File: src/rtl/biquad_coeff_loader.sv
// Coefficient loader for the incremental biquad chain: host-writable staging file
// streamed farthest-DSP-first onto the serial coeff bus, followed by one B2 update strobe.
module biquad_coeff_loader #(
  parameter int unsigned NSAMP      = 8,
  parameter int unsigned NCOEFF     = 2 * (NSAMP - 2),
  parameter int unsigned ADDRBITS   = $clog2(NCOEFF),
  parameter int unsigned UPDATE_GAP = 2
) (
  input  logic                clk,
  input  logic                rst,
  input  logic [ADDRBITS-1:0] cfg_addr_i,
  input  logic [17:0]         cfg_dat_i,
  input  logic                cfg_wr_i,
  output logic [17:0]         cfg_dat_o,
  input  logic                go_i,
  output logic                busy_o,
  output logic                done_o,
  output logic                err_o,
  output logic [17:0]         coeff_dat_o,
  output logic                coeff_wr_o,
  output logic                coeff_update_o
);

  localparam int unsigned DW = 18;
  localparam int unsigned GW = 3;
  localparam logic [ADDRBITS:0] NC_L = (ADDRBITS + 1)'(NCOEFF);

  typedef enum logic [2:0] {IDLE, SHIFT, GAP, UPDATE, DONE} state_t;

  state_t              state;
  logic [DW-1:0]       staging [NCOEFF];
  logic [ADDRBITS-1:0] idx;
  logic [GW-1:0]       gap_cnt;

  logic addr_ok_c;
  logic wr_ok_c;
  logic go_ok_c;
  logic err_evt_c;

  // Staging writes are only legal while idle, so the file is stable for a whole load.
  assign addr_ok_c = {1'b0, cfg_addr_i} < NC_L;
  assign wr_ok_c   = cfg_wr_i && (state == IDLE) && addr_ok_c;
  assign go_ok_c   = go_i && (state == IDLE);
  assign err_evt_c = (cfg_wr_i && !wr_ok_c) || (go_i && (state != IDLE));

  always_ff @(posedge clk or posedge rst) begin
    if (rst) begin
      for (int i = 0; i < int'(NCOEFF); i++) staging[i] <= '0;
    end else if (wr_ok_c) begin
      staging[cfg_addr_i] <= cfg_dat_i;
    end
  end

  always_ff @(posedge clk or posedge rst) begin
    if (rst) cfg_dat_o <= '0;
    else     cfg_dat_o <= addr_ok_c ? staging[cfg_addr_i] : '0;
  end

  // Load sequencer; data is registered from the index of the previous strobe clock,
  // so coeff_dat_o trails coeff_wr_o by exactly one clock.
  always_ff @(posedge clk or posedge rst) begin
    if (rst) begin
      state          <= IDLE;
      idx            <= '0;
      gap_cnt        <= '0;
      busy_o         <= 1'b0;
      done_o         <= 1'b0;
      err_o          <= 1'b0;
      coeff_dat_o    <= '0;
      coeff_wr_o     <= 1'b0;
      coeff_update_o <= 1'b0;
    end else begin
      err_o          <= err_evt_c || (err_o && !go_ok_c);
      coeff_dat_o    <= coeff_wr_o ? staging[idx] : '0;
      coeff_wr_o     <= 1'b0;
      coeff_update_o <= 1'b0;
      done_o         <= 1'b0;
      busy_o         <= 1'b0;
      case (state)
        IDLE: begin
          if (go_ok_c) begin
            state      <= SHIFT;
            idx        <= ADDRBITS'(NCOEFF - 1);
            coeff_wr_o <= 1'b1;
            busy_o     <= 1'b1;
          end
        end
        SHIFT: begin
          busy_o <= 1'b1;
          if (idx == '0) begin
            state   <= GAP;
            gap_cnt <= GW'(UPDATE_GAP - 2);
          end else begin
            idx        <= idx - 1'b1;
            coeff_wr_o <= 1'b1;
          end
        end
        GAP: begin
          busy_o <= 1'b1;
          if (gap_cnt == '0) begin
            state          <= UPDATE;
            coeff_update_o <= 1'b1;
          end else begin
            gap_cnt <= gap_cnt - 1'b1;
          end
        end
        UPDATE: begin
          state  <= DONE;
          done_o <= 1'b1;
        end
        DONE:    state <= IDLE;
        default: state <= IDLE;
      endcase
    end
  end

endmodule

File: config.mk
export PLATFORM = ihp-sg13g2
export DESIGN_NAME = biquad_coeff_loader
export DESIGN_NICKNAME = d
export VERILOG_FILES = /design/src/rtl/biquad_coeff_loader.sv
export SDC_FILE = /design/constraint.sdc
export NUM_CORES = 1
export LEC_CHECK = 0
export BUFFER_PORTS_ARGS = -buffer_cell sg13g2_buf_4
export CELL_PAD_IN_SITES_DETAIL_PLACEMENT = 0
export CELL_PAD_IN_SITES_GLOBAL_PLACEMENT = 1
export CORE_MARGIN = 18
export CORE_UTILIZATION = 49
export CTS_BUF_LIST = sg13g2_buf_4
export CTS_CLUSTER_DIAMETER = 30
export DETAILED_ROUTE_END_ITERATION = 10
export PLACE_DENSITY_LB_ADDON = 0.1
export RECOVER_POWER = 25
export SYNTH_ARGS = -nofsm -noshare
export SYNTH_HDL_FRONTEND = slang
export SYNTH_SLANG_ARGS = --single-unit
export TNS_END_PERCENT = 10
File: constraint.sdc
create_clock -name clk -period 4.55 [get_ports clk]
set_clock_uncertainty 0.2 [all_clocks]
set_input_delay 0 -clock clk [delete_from_list [all_inputs] [get_ports clk]]
set_output_delay 0 -clock clk [all_outputs]
set_load 0.02 [all_outputs]
* Word-level counts from Yosys, hierarchy flattened
Index checks and enable logic that the tools add are counted.
** Word-level totals
- Bits in registers :: 267
- Input port bits :: 26
- Output and inout bits :: 41
- Logic and storage cells :: 87
** Cells by class
- $add $sub $neg :: 2
- $lt $le $gt $ge :: 4
- Eq/ne operators :: 8
- Mux-type cells :: 28
- Bitwise gates (word level) :: 2
- Reduce and logical (&&, ||, !) cells :: 21
** Operators by type and width (count)
- $bwmux W216 :: 1
- $bmux W18 S4 :: 2
- $mux W18 :: 7
- $demux W18 S4 :: 1
- $mux W3 :: 5
- $pmux W3 S4 :: 1
- $ge A5 B5 Y1 const B :: 2
- $ne A2 B2 Y1 const B :: 5
- $not A4 Y5 :: 2
- $reduce_and A3 Y1 :: 3
- $mux W4 :: 2
- $pmux W4 S2 :: 1
- $logic_and A1 B1 Y1 :: 7
- $eq A3 B2 Y1 const B :: 2
- $logic_not A3 Y1 :: 2
- $pmux W3 S2 :: 1
- $lt A5 B1 Y1 const B :: 1
- $mux W1 :: 5
- $logic_not A4 Y1 :: 1
- $lt A4 B4 Y1 const B :: 1
- $pmux W1 S2 :: 2
- $reduce_bool A2 Y1 :: 2
- $sub A4 B1 Y4 const B :: 1
- $eq A3 B1 Y1 const B :: 1
- other kinds (5) :: 7

* Logic depth before layout (Yosys ltp)
Gate-level depths: netlist (run 1).
- Word-level depth :: 7
- Depth in mapped cells :: 8
- Depth with buffers taken out :: 5

* Least setup slack after synthesis (run 1)
No wires, ideal clock.
- Path type :: register to register
- Start :: register state[1]
- End :: register staging[42] (netlist name)
- Setup time :: 0.122 ns
- Arrival time :: 1.004 ns
- Data required time :: 4.228 ns
- Path slack :: 3.224 ns
- Cell stages (with the launch flop) :: 8
- Path buffers :: 3
- Period minus slack after synthesis :: 1.326 ns
- Cell sequence :: dfrbpq_1 buf_8 nor3_2 and2_2 and4_1 buf_4 buf_8 mux2_1
** On the way
- Word-level cells in the longest chain between the ends :: 3
** Ends and longest elaborated chain
- start: declaration :: line 30 : state_t state;
- start signal: assignment :: line 63 : state <= IDLE;
- start signal: assignment :: line 82 : state <= SHIFT;
- start signal: assignment :: line 91 : state <= GAP;
- $logic_not A3 Y1 :: line 42 : assign wr_ok_c = cfg_wr_i && (state == IDLE) && addr_ok_c;
- $logic_and A1 B1 Y1 (2 in a row) :: line 42
- end signal: indexed assignment :: line 50 : staging[cfg_addr_i] <= cfg_dat_i;
- end: declaration :: line 31 : logic [DW-1:0] staging [NCOEFF];
No other way between the ends.
A chain may end at the register's enable or synchronous reset.

* Worst setup path in the final report (run 1)
- Start :: register idx[0]
- End :: register coeff_dat_o[9]
** On the way
- Word-level cells in the longest chain between the ends :: 5
** Ends and longest elaborated chain
- start: declaration :: line 32 : logic [ADDRBITS-1:0] idx;
- start signal: assignment :: line 83 : idx <= ADDRBITS'(NCOEFF - 1);
- start signal: assignment :: line 94 : idx <= idx - 1'b1;
- $not A4 Y5 (implied by the code) :: line 74 : coeff_dat_o <= coeff_wr_o ? staging[idx] : '0;
- $bmux W18 S4 :: line 74
- $mux W18 (implied by the code) (2 in a row) :: line 74
- $mux W18 :: line 74
- end signal: assignment :: line 74
- end: declaration :: line 19 : output logic [17:0] coeff_dat_o,
No other way between the ends. The select of a mux whose other input is x is not followed.

==> results of run 1 <==
## synthesized netlist by cell type
| cell | count |
|---|---|
| o21ai_1 | 4 |
| and4_1 | 1 |
| nand3_1 | 10 |
| and2_2 | 1 |
| a22oi_1 | 19 |
| a21oi_1 | 8 |
| buf_16 | 2 |
| nor3_2 | 2 |
| buf_2 | 18 |
| or3_1 | 1 |
| buf_4 | 19 |
| buf_8 | 11 |
| dfrbpq_1 | 267 |
| and2_1 | 1 |
| mux2_1 | 253 |
| inv_1 | 10 |
| nand2b_1 | 5 |
| a21o_1 | 21 |
| nor2b_1 | 24 |
| nor3_1 | 12 |
| or2_1 | 1 |
| nand2_1 | 45 |
| nor2_1 | 38 |
| nor4_1 | 19 |
| nand4_1 | 3 |
| buf_1 | 41 |
| mux4_1 | 90 |
## sequential cells by signal, indices dropped and copies added, names as in the netlist, 3 cells and up
name,cells
staging,216
cfg_dat_o,18
coeff_dat_o,18
idx,4
gap_cnt,3
state,3
## report_power, final
part           internal (mW)  switching [mW]
clock                  0.852           0.727
sequential              4.70           0.535
combinational           1.37           0.910
total                   6.92            2.17
## how the worst max path moves through the flow
stage                        startpoint              to  slack, ns  depth (start not counted)
final                            idx[0]  coeff_dat_o[9]       2.35                          8
after detailed placement       state[0]     staging[10]       2.29                          6
after CTS                      state[0]      staging[9]       2.26                          6
after global routing           state[0]      staging[9]       2.12                          6
after floorplan                     rst          busy_o       1.86                          1
after global placement    cfg_addr_i[3]     staging[10]       2.36                          6
## metal layers
layer | vias to the layer above | global-route usage | wire [µm]
Metal5 | - | 0 | 0
Metal4 | 0 | 0 | 691
Metal3 | 117 | 0.161 | 22300
Metal2 | 4289 | 0.253 | 27600
Metal1 | 4353 | - | -
## critical path, cell delays in order, from the launching register on
cell and delay (ns):
dfrbpq_1 0.27, buf_1 0.24, buf_1 0.20, buf_1 0.28
buf_1 0.30, nand2b_1 0.30, nor2_1 0.11, nor4_1 0.06
a21o_1 0.13
## cells in the final DEF, fill, tap and decap left out
cell,n
or2_1,1
a22oi_1,19
inv_1,24
inv_2,21
mux2_1,253
o21ai_1,4
nor3_2,2
dlygate4sd3_1,49
and2_1,1
nand3_1,10
nand2_1,45
nand4_1,3
and4_1,1
nand2b_1,5
nor3_1,12
a21oi_1,8
dfrbpq_1,267
buf_1,184
buf_4,120
mux4_1,90
dlygate4sd2_1,2
nor2b_1,24
and2_2,1
nor2_1,38
or3_1,1
inv_4,20
nor4_1,19
a21o_1,21
## per-stage QoR
| step | setup WS, ns | util |
|---|---|---|
| after floorplan | 1.86 | - |
| after global placement | 2.36 | 0.517 |
| after detailed placement | 2.29 | 0.517 |
| after CTS | 2.26 | 0.571 |
| after global routing | 2.12 | 0.565 |
| final | 2.35 | 0.565 |
## cell type report
type                    count  area (µm²)  area share
inverters                  10        54.4     0.00198
clock inverters            55         446      0.0162
multi-input cells         558       10000       0.364
flip-flops and latches    267       13100       0.476
clock buffers              97        1410      0.0512
repair buffers            258        2500      0.0909
## cell families after synthesis
logic type,after synthesis,synth area share
flip-flops,267,0.540
multiplexers,343,0.331
buffers and inverters,101,0.0471
AND/OR/NAND/NOR,163,0.0575
AO/OA/AOI/OAI,52,0.0240
==> reports/metrics.csv, run 1 <==
stage,metric,value,unit
run_status,status,"complete, but fails checks",
run_status,failing checks,max-fanout violations,
clocking,worst skew pair latency,0.43,ns
finish,Final Cell Area,27500,µm²
die,cell row count,58,
die,tap cells,0,
timing,total negative slack,0,ns
grt,GRT Util Overall,0.101,
power_and_ir_drop,Static Leak,1510,nW
die,Initial Util,0.498,
hold_path,Hold Crit Start,cfg_addr_i[2],
timing,hold violation total from the final report,0,
setup_path,Crit Path Class,reg -> reg,
clocking,TritonCTS clock tree,built,
setup_path,CP endpoint kind,flip-flop,
timing,max-fanout violation count,1,
finish,n_diodes,0,
clocking,post-cts resize count,0,
setup_path,flop-to-flop setup slack,2.35,ns
yosys,syn avg cell area,26.2,µm²
die,# IOs,67,
clocking,Post-CTS Setup Bufs,0,
setup_path,crit path max fanout,8,
setup_path,reg-to-reg startpoint,idx[0],
route,wire per inst,40.7,µm
route,Final ANT Viol Nets,0,
hold_path,Min-Delay Path Class,in -> reg,
setup_path,R2R cell count,8,
timing,final worst-path cycle share,0.484,
timing,max_slew headroom,0.664,
yosys,Yosys top cell area share,0.540,
die,core area,48600,µm²
power_and_ir_drop,P per Cell Area,331,nW/µm²
clocking,hold-fix buffers at CTS,49,
timing,maximum clock frequency,0.455,GHz
finish,"Area growth, synth to finish",13.5,%
yosys,largest cells by area after synthesis,"dfrbpq_1, mux2_1, mux4_1, nand2_1, buf_1",
yosys,largest area contributor in the netlist,dfrbpq_1,
setup_path,arrival time at the worst endpoint,2.30,ns
route,DRC,0,
clocking,CTS root buf,buf_4,
yosys,synthesized net count,952,
power_and_ir_drop,Worst VDD drop,6050,µV
hold_path,Cells on Worst Hold Path,5,
yosys,synth unique cells,27,
setup_path,Worst setup SP type,flip-flop,
finish,layout cell share with drive strength beyond 1,0.132,
route,drt total wl,50700,µm
setup_path,RR Endpoint,coeff_dat_o[9],
grt,grt ovf,0,
grt,initial antenna violation count,0,
placed_design,gpl congestion,0.467,
route,DR iter-0 viols,470,
placed_design,PortBufs,66,
yosys,Post-Synthesis Cells,926,
yosys,Mapped Area,24200,µm²
die,die height,258,µm
setup_path,CP Data Required Time,4.65,ns
route,drt pass-1 iters,4,
placed_design,hpwl dp,36100,µm
route,Via Count,8759,
clocking,clock buffer depth,3,
finish,"Cell Count, Final, Fillers Out",1245,
hold_path,Hold EP,err_o,
die,die area,66700,µm²
timing,Max Slew Vio Count,0,
timing,"Setup violations, final",0,
placed_design,Post-Place Cells,1044,
timing,worst slew pin tran,0.843,ns
run,max cap viols,0,
yosys,register area share after synthesis,0.540,
power_and_ir_drop,Final Power,9.10,mW
yosys,Yosys Warn Count,1,
route,vias per cell,7.04,
timing,Tmin final,2.20,ns
yosys,#FFs+latches synth,267,
clocking,TritonCTS Buffers,93,
grt,vias in the first global route,9608,
placed_design,DP Area,25100,µm²
timing,unrepaired setup endpoints after global routing,false,
clocking,clock transition at the registers of the reported paths,0.04,ns
grt,largest net degree at the start of global routing,17,
clocking,clk sinks,267,
finish,Fillers,2468,
timing,Hold WS,0.0623,ns
clocking,H-tree levels,4,
grt,global-route wire length before repair,76800,µm
finish,fin nets,1214,
die,DIE WIDTH,258,µm
Power figures use the tool's default switching activity.
==> run 2, diff against run 1 <==
Settings changed: ABC_AREA from default to 1, CORE_UTILIZATION 49 to 50.
Clock period 4.55 ns to 2.2 ns, I/O delays scaled along.
==> reports/metrics.csv, run 2 <==
stage,metric,value,unit
run_status,status,"complete, but fails checks",
run_status,failing checks,max-fanout violations,
yosys,Synth top cells by count,"nand2_1, dfrbpq_1, o21ai_1",
grt,global-route wire length before repair,93500,µm
finish,Util after Layout,0.578,
timing,hold violation total from the final report,0,
clocking,TritonCTS clock tree,built,
route,wire per inst,32.0,µm
yosys,xor and xnor area share after synthesis,0.00118,
clocking,worst skew pair latency,0.44,ns
placed_design,gpl congestion,0.504,
setup_path,reg-to-reg startpoint,state[2],
route,Final ANT Viol Nets,0,
grt,initial antenna violation count,0,
route,Via Count,12700,
setup_path,crit path max fanout,6,
timing,unrepaired setup endpoints after global routing,false,
yosys,simple-gate share of the synthesized area,0.206,
clocking,H-tree levels,4,
yosys,Mapped Area,24700,µm²
finish,most flop-heavy register,staging,
timing,max_slew headroom,0.815,
die,DIE WIDTH,258,µm
route,drt total wl,62600,µm
yosys,largest area contributor in the netlist,dfrbpq_1,
timing,Hold WS,0.0286,ns
power_and_ir_drop,Worst VDD drop,23100,µV
timing,max-fanout violation count,1,
route,DR iter-0 viols,852,
yosys,combinational family with the most area after synthesis,simple AND/OR/NAND/NOR gates,
die,die area,66700,µm²
yosys,compound-gate portion of the synthesized area,0.178,
die,# IOs,67,
timing,total negative slack,0,ns
grt,grt ovf,0,
yosys,"Top FF cell, synth",dfrbpq_1,
finish,flip-flop count of the largest register after layout,216,
timing,worst slew pin tran,0.464,ns
clocking,TritonCTS Buffers,97,
yosys,register area share after synthesis,0.530,
route,DRC,0,
setup_path,end of the critical path,staging[20],
setup_path,flop-to-flop setup slack,0.16,ns
yosys,Yosys Warn Count,1,
finish,"Cell Count, Final, Fillers Out",1960,
timing,maximum clock frequency,0.489,GHz
route,drt pass-1 iters,5,
timing,Final Worst Setup Slack,0.157,ns
placed_design,hpwl dp,46700,µm
setup_path,critical-path cell list,nor2_2 > inv_2 > nor2_2 > nand2_2 > nor2b_2 > nand2_2 > dlygate4sd3_1 > o21ai_1,
finish,Final Cell Area,28100,µm²
yosys,Post-Synthesis Cells,1588,
setup_path,arrival time at the worst endpoint,2.13,ns
finish,"Area growth, synth to finish",13.9,%
setup_path,CP Data Required Time,2.28,ns
yosys,Yosys top cell area share,0.530,
clocking,post-cts resize count,0,
run,max cap viols,0,
clocking,clk sinks,267,
yosys,synth unique cells,22,
setup_path,CP max stage delay,0.57,ns
route,wl on Metal2,31800,µm
setup_path,CP endpoint kind,flip-flop,
setup_path,Setup crit start,state[2],
placed_design,worst slack at placement,0.401,ns
finish,fin nets,1931,
finish,layout cell share with drive strength beyond 1,0.121,
timing,Max Slew Vio Count,0,
setup_path,Crit Path Class,reg -> reg,
timing,Tmin final,2.04,ns
yosys,mux cell area share after synthesis,0,
finish,"commonest non-fill, non-tap cell in the layout",nand2_1,
setup_path,Worst setup SP type,flip-flop,
power_and_ir_drop,Static Leak,1410,nW
placed_design,Post-Place Cells,1769,
grt,vias in the first global route,12500,
placed_design,DP Area,25800,µm²
grt,largest net degree at the start of global routing,17,
clocking,clock transition at the registers of the reported paths,0.04,ns
die,Initial Util,0.508,
yosys,syn avg cell area,15.5,µm²
route,vias per cell,6.46,
route,Metal3 wire length,27700,µm
yosys,synthesized net count,1614,
setup_path,Crit-path slowest cell,dlygate4sd3_1,
yosys,#FFs+latches synth,267,
grt,GRT Util Overall,0.123,
die,core area,48600,µm²
power_and_ir_drop,Final Power,18.6,mW
finish,most frequent cells in the layout,"nand2_1, dfrbpq_1, buf_1",
power_and_ir_drop,P per Cell Area,662,nW/µm²
yosys,"count leader, synth",nand2_1,
die,cell row count,58,
die,die height,258,µm
placed_design,PortBufs,66,
yosys,largest cells by area after synthesis,"dfrbpq_1, nand2_1, o21ai_1, a22oi_1, a21oi_1",
route,Metal4 wire length,2990,µm
hold_path,Min-Delay Path Class,in -> reg,
timing,"Setup violations, final",0,
clocking,CTS root buf,buf_4,
setup_path,RR Endpoint,staging[20],
timing,final worst-path cycle share,0.929,
die,tap cells,0,
clocking,clock buffer depth,3,
finish,Top Registers,"staging x216, cfg_dat_o x18, coeff_dat_o x18",
setup_path,R2R cell count,8,
finish,Fillers,2740,
## run 2: cell type report
class                   instances  area, µm²  area share
flip-flops and latches        267      13100       0.465
clock buffers                  97       1410      0.0501
diodes                          1       5.44    0.000194
multi-input cells            1121       9500       0.338
inverters                      71        392      0.0139
clock inverters                56        439      0.0156
repair buffers                347       3290       0.117
## run 2: cells by family after synthesis
group	after synthesis
DFF	267
and+or+nand+nor	659
buffers and inverters	200
xor gates and xnor gates	2
AOI/OAI and AO/OA	460
## run 2: timing repair
item | 4_1_cts | 5_1_grt
hold buffers | 36 | 1
setup buffers | 0 | 0
endpoints found under the hold margin | 299 | 2
## run 2: metal layers
layer / vias up / part of all wire / GRT usage
Metal1: 6223 / - / -
Metal2: 6001 / 0.51 / 0.301
Metal3: 419 / 0.44 / 0.200
Metal4: 9 / 0.048 / 0.00293
Metal5: - / 0.0011 / 0
## run 2: worst min path at each step
| stage | start | endpoint | slack (ns) | depth (start not counted) |
|---|---|---|---|---|
| after detailed placement | cfg_wr_i | err_o | 0.007 | 3 |
| after global placement | cfg_wr_i | err_o | 0.01 | 3 |
| after CTS | cfg_dat_i[12] | staging[66] | 0.01 | 4 |
| final | cfg_dat_i[12] | staging[48] | 0.03 | 4 |
| after floorplan | cfg_wr_i | err_o | -0.09 | 2 |
| after global routing | cfg_dat_i[6] | staging[24] | -0.0008 | 4 |
## run 2: report_power, final
part           total, mW  switching [mW]  internal, mW
Sequential          10.8            1.18          9.63
Clock               3.31            1.55          1.76
Combinational       4.50            2.73          1.77
Total               18.6            5.46          13.2
## run 2: critical path: cells and delay by family (launching register included)
kind	cells	cell delay (ns)
buf+inv	2	0.61
flops	1	0.22
compound gates	1	0.13
simple gates	5	0.74
==> run 3, diff against run 2 <==
Settings changed: GPL_TIMING_DRIVEN from default to 0.
==> reports/metrics.csv, run 3 (same netlist as run 2, synthesis figures left out) <==
stage,metric,value,unit
placed_design,DP Area,26900,µm²
run,max cap viols,0,
setup_path,Crit-path slowest cell,buf_1,
setup_path,Crit Path Class,reg -> reg,
power_and_ir_drop,P per Cell Area,649,nW/µm²
placed_design,Post-Place Cells,1829,
timing,final worst-path cycle share,0.939,
grt,GRT Util Overall,0.146,
timing,Max Slew Vio Count,0,
placed_design,hpwl dp,57100,µm
grt,GRT Max-Usage Layer,Metal2,
grt,global-route wire length before repair,106000,µm
power_and_ir_drop,Final Power,19.0,mW
grt,initial antenna violation count,0,
clocking,clock transition at the registers of the reported paths,0.04,ns
clocking,TritonCTS Buffers,91,
grt,Metal4 GRT Util,0.0130,
route,drt pass-1 iters,5,
power_and_ir_drop,clock share of power,0.174,
setup_path,CP endpoint kind,flip-flop,
die,# IOs,67,
route,DR iter-0 viols,1373,
timing,worst slew pin tran,0.351,ns
route,Final ANT Viol Nets,0,
setup_path,Setup crit start,idx[2],
hold_path,Min-Delay Path Class,reg -> reg,
timing,maximum clock frequency,0.484,GHz
setup_path,worst path bufs/invs,7,
die,tap cells,0,
power_and_ir_drop,Psw,5.86,mW
finish,"Area growth, synth to finish",18.5,%
power_and_ir_drop,power share of the combinational group,0.260,
grt,Metal3 Usage GRT,0.237,
clocking,clock buffer depth,3,
timing,max-fanout violation count,1,
power_and_ir_drop,Internal,13.1,mW
setup_path,critical-path cell list,buf_4 > buf_2 > buf_1 > nor2_1 > buf_2 > buf_1 > buf_2 > buf_2 > nand2_1 > a21oi_1,
die,DIE WIDTH,258,µm
grt,grt ovf,0,
setup_path,arrival time at the worst endpoint,2.14,ns
grt,largest net degree at the start of global routing,17,
timing,Final Worst Setup Slack,0.133,ns
finish,fin nets,1997,
finish,n_diodes,0,
power_and_ir_drop,Static Leak,1360,nW
clocking,clk sinks,267,
finish,most frequent cells in the layout,"nand2_1, buf_1, dfrbpq_1",
setup_path,crit path max fanout,8,
placed_design,PortBufs,66,
die,core area,48600,µm²
die,die height,258,µm
timing,total negative slack,0,ns
timing,Tmin final,2.07,ns
setup_path,crit-path leading delay family,buffers and inverters,
timing,"Setup violations, final",0,
setup_path,reg-to-reg startpoint,idx[2],
power_and_ir_drop,Seq pwr share,0.566,
finish,most flop-heavy register,staging,
route,vias per cell,6.72,
placed_design,worst slack at placement,0.105,ns
die,die area,66700,µm²
die,Initial Util,0.508,
timing,Hold WS,0.0886,ns
grt,grt Metal2 use,0.341,
clocking,TritonCTS clock tree,built,
clocking,worst skew pair latency,0.44,ns
clocking,H-tree levels,4,
route,drt total wl,74000,µm
power_and_ir_drop,Net Sw Frac,0.308,
finish,layout cell share with drive strength beyond 1,0.131,
grt,vias in the first global route,13300,
placed_design,gpl congestion,0.519,
finish,"commonest non-fill, non-tap cell in the layout",nand2_1,
timing,max_slew headroom,0.860,
hold_path,Hold Crit Start,gap_cnt[2],
setup_path,CP max stage delay,0.23,ns
run_status,failing checks,max-fanout violations,
power_and_ir_drop,Worst VDD drop,33500,µV
finish,Util after Layout,0.602,
run_status,status,"complete, but fails checks",
clocking,CTS root buf,buf_4,
timing,unrepaired setup endpoints after global routing,false,
route,Via Count,13600,
route,DRC,0,
setup_path,Worst setup SP type,flip-flop,
setup_path,Crit path top cell by count,buf_2,
die,cell row count,58,
finish,"Cell Count, Final, Fillers Out",2029,
finish,Top Registers,"staging x216, cfg_dat_o x18, coeff_dat_o x18",
route,wire per inst,36.5,µm
setup_path,CP Data Required Time,2.27,ns
timing,hold violation total from the final report,0,
finish,flip-flop count of the largest register after layout,216,
finish,Final Cell Area,29300,µm²
-- run 3: changes by cell type in the layout (fill, tap and decap cells not counted), moves of 2 or more --
cell / previous run / this run
inv_1: 84 / 81
buf_8: 1 / 39
buf_2: 18 / 22
buf_4: 150 / 135
inv_2: 26 / 28
dlygate4sd3_1: 37 / 49
buf_1: 237 / 270
-- run 3: repair_timing --
| action | CTS | global route |
|---|---|---|
| hold buffers | 48 | 1 |
| setup endpoints to repair | 0 | 6 |
| hold endpoints to repair | 157 | 1 |
| gates resized for setup | 0 | 2 |
| setup buffers | 0 | 0 |
-- run 3: worst paths after layout --
path                             endpoint  slack (ns)  cells past startpoint
hold reg to reg                gap_cnt[2]        0.09                      2
min in group asynchronous      staging[6]        0.46                      5
setup / recovery           coeff_dat_o[9]        0.13                     10
max in group asynchronous    staging[209]        0.42                      8
hold / removal                 gap_cnt[2]        0.09                      2
setup reg to reg           coeff_dat_o[9]        0.13                     10
-- run 3: metal layers --
metal / wire [µm] / part of all wire / vias to the layer above
Metal5: 263 / 0.0036 / -
Metal4: 6420 / 0.087 / 19
Metal3: 33800 / 0.46 / 784
Metal2: 33500 / 0.45 / 6473
Metal1: - / - / 6363
-- run 3: worst register-to-register path: stages, from the launching register on --
cell and delay (ns):
dfrbpq_1 0.17, buf_4 0.09, buf_2 0.11, buf_1 0.22
nor2_1 0.13, buf_2 0.13, buf_1 0.23, buf_2 0.20
buf_2 0.18, nand2_1 0.08, a21oi_1 0.16
-- run 3: final cells by class --
| type | count | area, µm² |
|---|---|---|
| Buffer | 129 | 1720 |
| Clock buffer | 97 | 1410 |
| Clock inverter | 54 | 421 |
| Fill cell | 2686 | 19400 |
| Inverter | 71 | 397 |
| Multi-Input combinational cell | 1121 | 9500 |
| Sequential cell | 267 | 13100 |
| Timing Repair Buffer | 290 | 2730 |
-- run 3: power groups by stage --
stage / clock [mW] / combinational, mW / sequential [mW]
2_1_floorplan: 0 / 2.91 / 10.5
3_3_place_gp: 0 / 4.60 / 10.8
3_5_place_dp: 0 / 4.91 / 10.8
4_1_cts: 3.26 / 5.00 / 10.7
5_1_grt: 3.51 / 5.42 / 10.9
6_report: 3.31 / 4.94 / 10.7
